File: src/rtl/branch_resolve_unit.sv
// Branch resolution: in-order prediction FIFO checked against execute results,
// with flush/recover sequencing, predictor training strobes and statistics.
module branch_resolve_unit #(
    parameter int PC_WIDTH       = 32,
    parameter int DEPTH          = 4,
    parameter int RECOVER_CYCLES = 2
) (
    input  logic                clk,
    input  logic                rst,
    input  logic                pred_valid,
    input  logic                pred_taken,
    input  logic [PC_WIDTH-1:0] pred_pc,
    output logic                pred_ready,
    input  logic                res_valid,
    input  logic                res_taken,
    input  logic [PC_WIDTH-1:0] res_next_pc,
    output logic                upd_valid,
    output logic                upd_taken,
    output logic                flush,
    output logic [PC_WIDTH-1:0] redirect_pc,
    output logic [15:0]         branch_count,
    output logic [15:0]         mispredict_count,
    output logic                err
);

    localparam int AW = (DEPTH > 1) ? $clog2(DEPTH) : 1;
    localparam int CW = $clog2(DEPTH) + 1;
    localparam int RW = (RECOVER_CYCLES > 1) ? $clog2(RECOVER_CYCLES) : 1;

    typedef enum logic [1:0] {
        ST_NORMAL,
        ST_FLUSH,
        ST_RECOVER
    } state_t;

    state_t                r_state;
    logic [CW-1:0]         r_count;
    logic [AW-1:0]         r_wptr;
    logic [AW-1:0]         r_rptr;
    logic [RW-1:0]         r_rcnt;
    logic                  r_upd_valid;
    logic                  r_upd_taken;
    logic                  r_flush;
    logic [PC_WIDTH-1:0]   r_redirect;
    logic [15:0]           r_bcnt;
    logic [15:0]           r_mcnt;
    logic                  r_err;

    logic                  r_mem_taken [DEPTH];
    logic [PC_WIDTH-1:0]   r_mem_pc    [DEPTH];

    logic                  w_normal;
    logic                  w_ready;
    logic                  w_push;
    logic                  w_pop;
    logic                  w_mis;
    logic                  w_empty_res;

    assign w_normal    = (r_state == ST_NORMAL);
    assign w_ready     = w_normal && (r_count < CW'(DEPTH));
    assign w_push      = pred_valid && w_ready;
    assign w_pop       = res_valid && w_normal && (r_count != '0);
    assign w_empty_res = res_valid && w_normal && (r_count == '0);
    assign w_mis       = w_pop && ((res_taken != r_mem_taken[r_rptr]) ||
                                   (res_next_pc != r_mem_pc[r_rptr]));

    // Storage has no reset; occupancy and pointers define what is live.
    always_ff @(posedge clk) begin
        if (w_push && !w_mis) begin
            r_mem_taken[r_wptr] <= pred_taken;
            r_mem_pc[r_wptr]    <= pred_pc;
        end
    end

    always_ff @(posedge clk or negedge rst) begin
        if (!rst) begin
            r_state     <= ST_NORMAL;
            r_count     <= '0;
            r_wptr      <= '0;
            r_rptr      <= '0;
            r_rcnt      <= '0;
            r_upd_valid <= 1'b0;
            r_upd_taken <= 1'b0;
            r_flush     <= 1'b0;
            r_redirect  <= '0;
            r_bcnt      <= '0;
            r_mcnt      <= '0;
            r_err       <= 1'b0;
        end else begin
            r_upd_valid <= w_pop;
            r_upd_taken <= w_pop && res_taken;
            r_flush     <= 1'b0;
            if (w_empty_res)
                r_err <= 1'b1;
            if (w_pop && r_bcnt != 16'hFFFF)
                r_bcnt <= r_bcnt + 16'd1;
            if (w_mis && r_mcnt != 16'hFFFF)
                r_mcnt <= r_mcnt + 16'd1;
            case (r_state)
                ST_NORMAL: begin
                    if (w_mis) begin
                        r_state    <= ST_FLUSH;
                        r_flush    <= 1'b1;
                        r_redirect <= res_next_pc;
                        r_count    <= '0;
                        r_wptr     <= '0;
                        r_rptr     <= '0;
                    end else begin
                        if (w_push)
                            r_wptr <= r_wptr + 1'b1;
                        if (w_pop)
                            r_rptr <= r_rptr + 1'b1;
                        if (w_push && !w_pop)
                            r_count <= r_count + 1'b1;
                        else if (!w_push && w_pop)
                            r_count <= r_count - 1'b1;
                    end
                end
                ST_FLUSH: begin
                    r_rcnt  <= '0;
                    r_state <= (RECOVER_CYCLES == 0) ? ST_NORMAL : ST_RECOVER;
                end
                ST_RECOVER: begin
                    if (r_rcnt == RW'(RECOVER_CYCLES - 1))
                        r_state <= ST_NORMAL;
                    else
                        r_rcnt <= r_rcnt + 1'b1;
                end
                default: r_state <= ST_NORMAL;
            endcase
        end
    end

    assign pred_ready       = w_ready;
    assign upd_valid        = r_upd_valid;
    assign upd_taken        = r_upd_taken;
    assign flush            = r_flush;
    assign redirect_pc      = r_redirect;
    assign branch_count     = r_bcnt;
    assign mispredict_count = r_mcnt;
    assign err              = r_err;

endmodule
File: config.mk
export PLATFORM = asap7
export DESIGN_NAME = branch_resolve_unit
export DESIGN_NICKNAME = d
export VERILOG_FILES = /design/src/rtl/branch_resolve_unit.sv
export SDC_FILE = /design/constraint.sdc
export NUM_CORES = 1
export LEC_CHECK = 0
export BUFFER_PORTS_ARGS = -buffer_cell BUFx2_ASAP7_75t_R
export CORE_ASPECT_RATIO = 1.1
export CORE_UTILIZATION = 30
export CORNER = BC
export CTS_BUF_LIST = BUFx4_ASAP7_75t_R BUFx8_ASAP7_75t_R
export DETAILED_ROUTE_END_ITERATION = 16
export GPL_TIMING_DRIVEN = 0
export MAX_ROUTING_LAYER = M5
export SLEW_MARGIN = 25
export SYNTH_ARGS = -nofsm -noshare
export SYNTH_HDL_FRONTEND = slang
export SYNTH_SLANG_ARGS = --single-unit
export TNS_END_PERCENT = 5
File: constraint.sdc
# times in ps, capacitances in fF
create_clock -name clk -period 670 [get_ports clk]
set_clock_uncertainty 10 [all_clocks]
set_input_delay 67 -clock clk [delete_from_list [all_inputs] [get_ports clk]]
set_output_delay 67 -clock clk [all_outputs]
set_load 1 [all_outputs]
==> impl_metrics.json <==
{
  "outcome": "complete, no violations",
  "power_switching_uw": 748,
  "initial_utilization_pct": 30.2,
  "grt_max_degree": 31,
  "holdWs_ps": 6.22,
  "hold_viol": 0,
  "worst_slew_pin_slew_ps": 80.4,
  "finalMaxSlewViolations": 0,
  "internal_power_uw": 1540,
  "cpLargestDelayFamily": "simple AND/OR/NAND/NOR gates",
  "seq_area_frac_synth_pct": 41.0,
  "critPathLaunchType": "flip-flop",
  "grt_pass1_wl_mm": 7.06,
  "wl_m4_um": 520,
  "fillers": 2701,
  "power.density_nw_per_um2": 11900,
  "drt-m2-wl_mm": 1.89,
  "syn_to_final_growth_pct": 15.5,
  "root_buffer": "BUFx8",
  "pwr-share-clk_pct": 17.8,
  "tns_ps": 0,
  "route.antenna.remaining_nets": 0,
  "critPathArrivalTime_ps": 430,
  "slowest_stage": "DFFASRHQNx1",
  "first_pass_iters": 4,
  "die_y_um": 26.7,
  "routabilityCongestion": 0.658,
  "netlist_instances": 1301,
  "ir_drop_v": 0.00220,
  "slew_headroom_pct": 74.9,
  "endpoint_kind": "flip-flop",
  "cts_buffers": 25,
  "ys_ff_latch": 210,
  "synth_top_area_share_pct": 23.2,
  "synthTopCellsByArea": "DFFHQNx1 23%, DFFASRHQNx1 18%, OA211x2 12%, AO21x1 9.9%, INVx1 6.3%",
  "fmax_mhz": 2560,
  "synthesis.area_sq_um": 166,
  "setup_slack_ps": 279,
  "clockBufferDepth": 3,
  "p_sw_share_pct": 32.8,
  "dieWidth_um": 24.4,
  "grt_use_total_pct": 11.6,
  "core_sq_um": 549,
  "nNetsFinal": 1615,
  "path_buf_inv": 5,
  "dp_hpwl_mm": 3.69,
  "synthDistinctLibCells": 39,
  "drt_iter0_drc": 274,
  "async_reset_ff_share_pct": 37.1,
  "cp.required_ps": 708,
  "cts.sink_count": 210,
  "routedWlPerCell_um": 2.83,
  "final_cell_mix": "240 x INVx1, 205 x BUFx2, 187 x AO21x1, 168 x OA211x2, 132 x DFFHQNx1",
  "fp-row-count": 91,
  "n_antenna_cell": 0,
  "p_total_uw": 2280,
  "layout_commonest_cell": "INVx1",
  "synthFlopType": "DFFHQNx1",
  "combinationalPowerShare_pct": 42.5,
  "h-tree-depth": 1,
  "wl_mm": 4.93,
  "grt_setup_unrepaired": "false",
  "synth_warnings": 1,
  "fp.dieArea_sq_um": 652,
  "synth_top_area_cell": "DFFHQNx1",
  "cts_setup_buffers": 0,
  "cpMostUsedCell": "OR4x1",
  "period_share_pct": 58.4,
  "worstPathCellList": "INVx1, BUFx2, BUFx2, NOR3x1, OR4x1, OR4x1, OR4x1, OR3x2, NAND2x1, BUFx3, BUFx4f, AO21x2",
  "grt-ovfl-total": 0,
  "wl_m3_mm": 2.36,
  "clk_pin_slew_ps": 11,
  "io_buffer_count": 137,
  "cts_hold_buffers": 0,
  "cpPeakStageDelay_ps": 50,
  "path_class": "reg2reg",
  "vias": 13200,
  "clock_latency_ps": 63,
  "p_leak_uw": 0.120,
  "drc": 0,
  "postSynthAreaPerCell_sq_um": 0.128,
  "seq_power_share_pct": 39.6,
  "hold_path_class": "in2async",
  "cts_tree": "done",
  "pre_cts_ws_ps": 287,
  "crit_fanout": 10,
  "ios": 139,
  "finalSetupViolations": 0,
  "drive_gt1_share_pct": 37.6,
  "via_per_inst": 7.56,
  "cts_resized": 0,
  "period_minus_slack_ps": 391,
  "maxCapViolCount": 0,
  "grt_pass1_vias": 11700
}
logic make-up (layout without fill, tap and decap cells):
family	count (synthesis)	after routing	synth area share (%)
buffers and inverters	334	518	11.0
XOR/XNOR	59	59	5.71
flip-flops	210	210	41.0
AO/OA/AOI/OAI	422	422	26.3
adder cells (fa/ha/maj)	2	2	0.202
AND/OR/NAND/NOR	273	273	15.8
other	1	78	0.0263
worst paths after layout:
check,endpoint,depth (start not counted),start,slack [ps]
max in group asynchronous,redirect_pc[28]$_DFFE_PN0P_,3,rst,557
min in group clk,redirect_pc[11]$_DFFE_PN0P_,2,res_next_pc[11],10
min reg2reg,r_mem_pc[0][28]$_DFFE_PP_,1,r_mem_pc[0][28]$_DFFE_PP_,26
min,redirect_pc[16]$_DFFE_PN0P_,1,rst,6
max reg2reg,redirect_pc[21]$_DFFE_PN0P_,12,r_rptr[1]$_DFFE_PN0P_,279
max,redirect_pc[21]$_DFFE_PN0P_,12,r_rptr[1]$_DFFE_PN0P_,279
per-stage QoR:
step	cells	util, %	cell area (sq um)
after global routing	1744	34.9	192
after floorplan	1378	-	169
after detailed placement	1699	33.7	185
after CTS	1744	34.9	192
final	1744	34.9	192
after global placement	1697	33.6	185
flip-flops by register name, summed over array words and instances, names as in the netlist:
signal / count
upd_valid: 1
r_rcnt: 1
branch_count: 16
upd_taken: 1
r_state: 2
err: 1
mispredict_count: 16
flush: 1
r_count: 3
r_rptr: 2
redirect_pc: 32
r_wptr: 2
r_mem_pc: 128
r_mem_taken: 4
power groups by stage:
stage                     sequential, uW  combinational [uW]  clock [uW]
after global placement               918                 955           0
final                                905                 972         407
after CTS                            906                 969         410
after floorplan                      906                 781           0
after global routing                 916                1010         425
after detailed placement             919                 965           0
final cells by class:
class / instances / area [sq um] / share of cell area (%)
Buffer: 94 / 7.73 / 4.03
Clock buffer: 38 / 6.07 / 3.16
Clock inverter: 7 / 0.408 / 0.213
Inverter: 240 / 10.5 / 5.48
Multi-Input combinational cell: 756 / 79.7 / 41.5
Sequential cell: 210 / 68.1 / 35.5
Tap cell: 182 / 5.31 / 2.77
Tie cell: 78 / 3.41 / 1.78
Timing Repair Buffer: 139 / 10.6 / 5.54
synthesized netlist by cell type, drive strengths merged, types with 7 or more instances:
| library cell | number |
|---|---|
| BUF | 94 |
| DFFASRHQN | 78 |
| OR3 | 32 |
| OA211 | 168 |
| NOR3 | 15 |
| OR4 | 17 |
| XNOR2 | 57 |
| AO21 | 208 |
| NAND3 | 7 |
| NOR2 | 23 |
| AND3 | 72 |
| INV | 240 |
| NAND2 | 51 |
| AND2 | 30 |
| OAI21 | 12 |
| AND4 | 10 |
| OA21 | 20 |
| DFFHQN | 132 |
per-layer routing:
layer	up-vias	GRT usage, %	share of wire [%]
M7	-	-	0
M5	0	1.96	3.1
M6	0	-	0
M1	4801	-	-
M2	7336	20.5	38
M4	138	2.57	11
M3	904	18.4	48
Power figures use the tool's default switching activity.
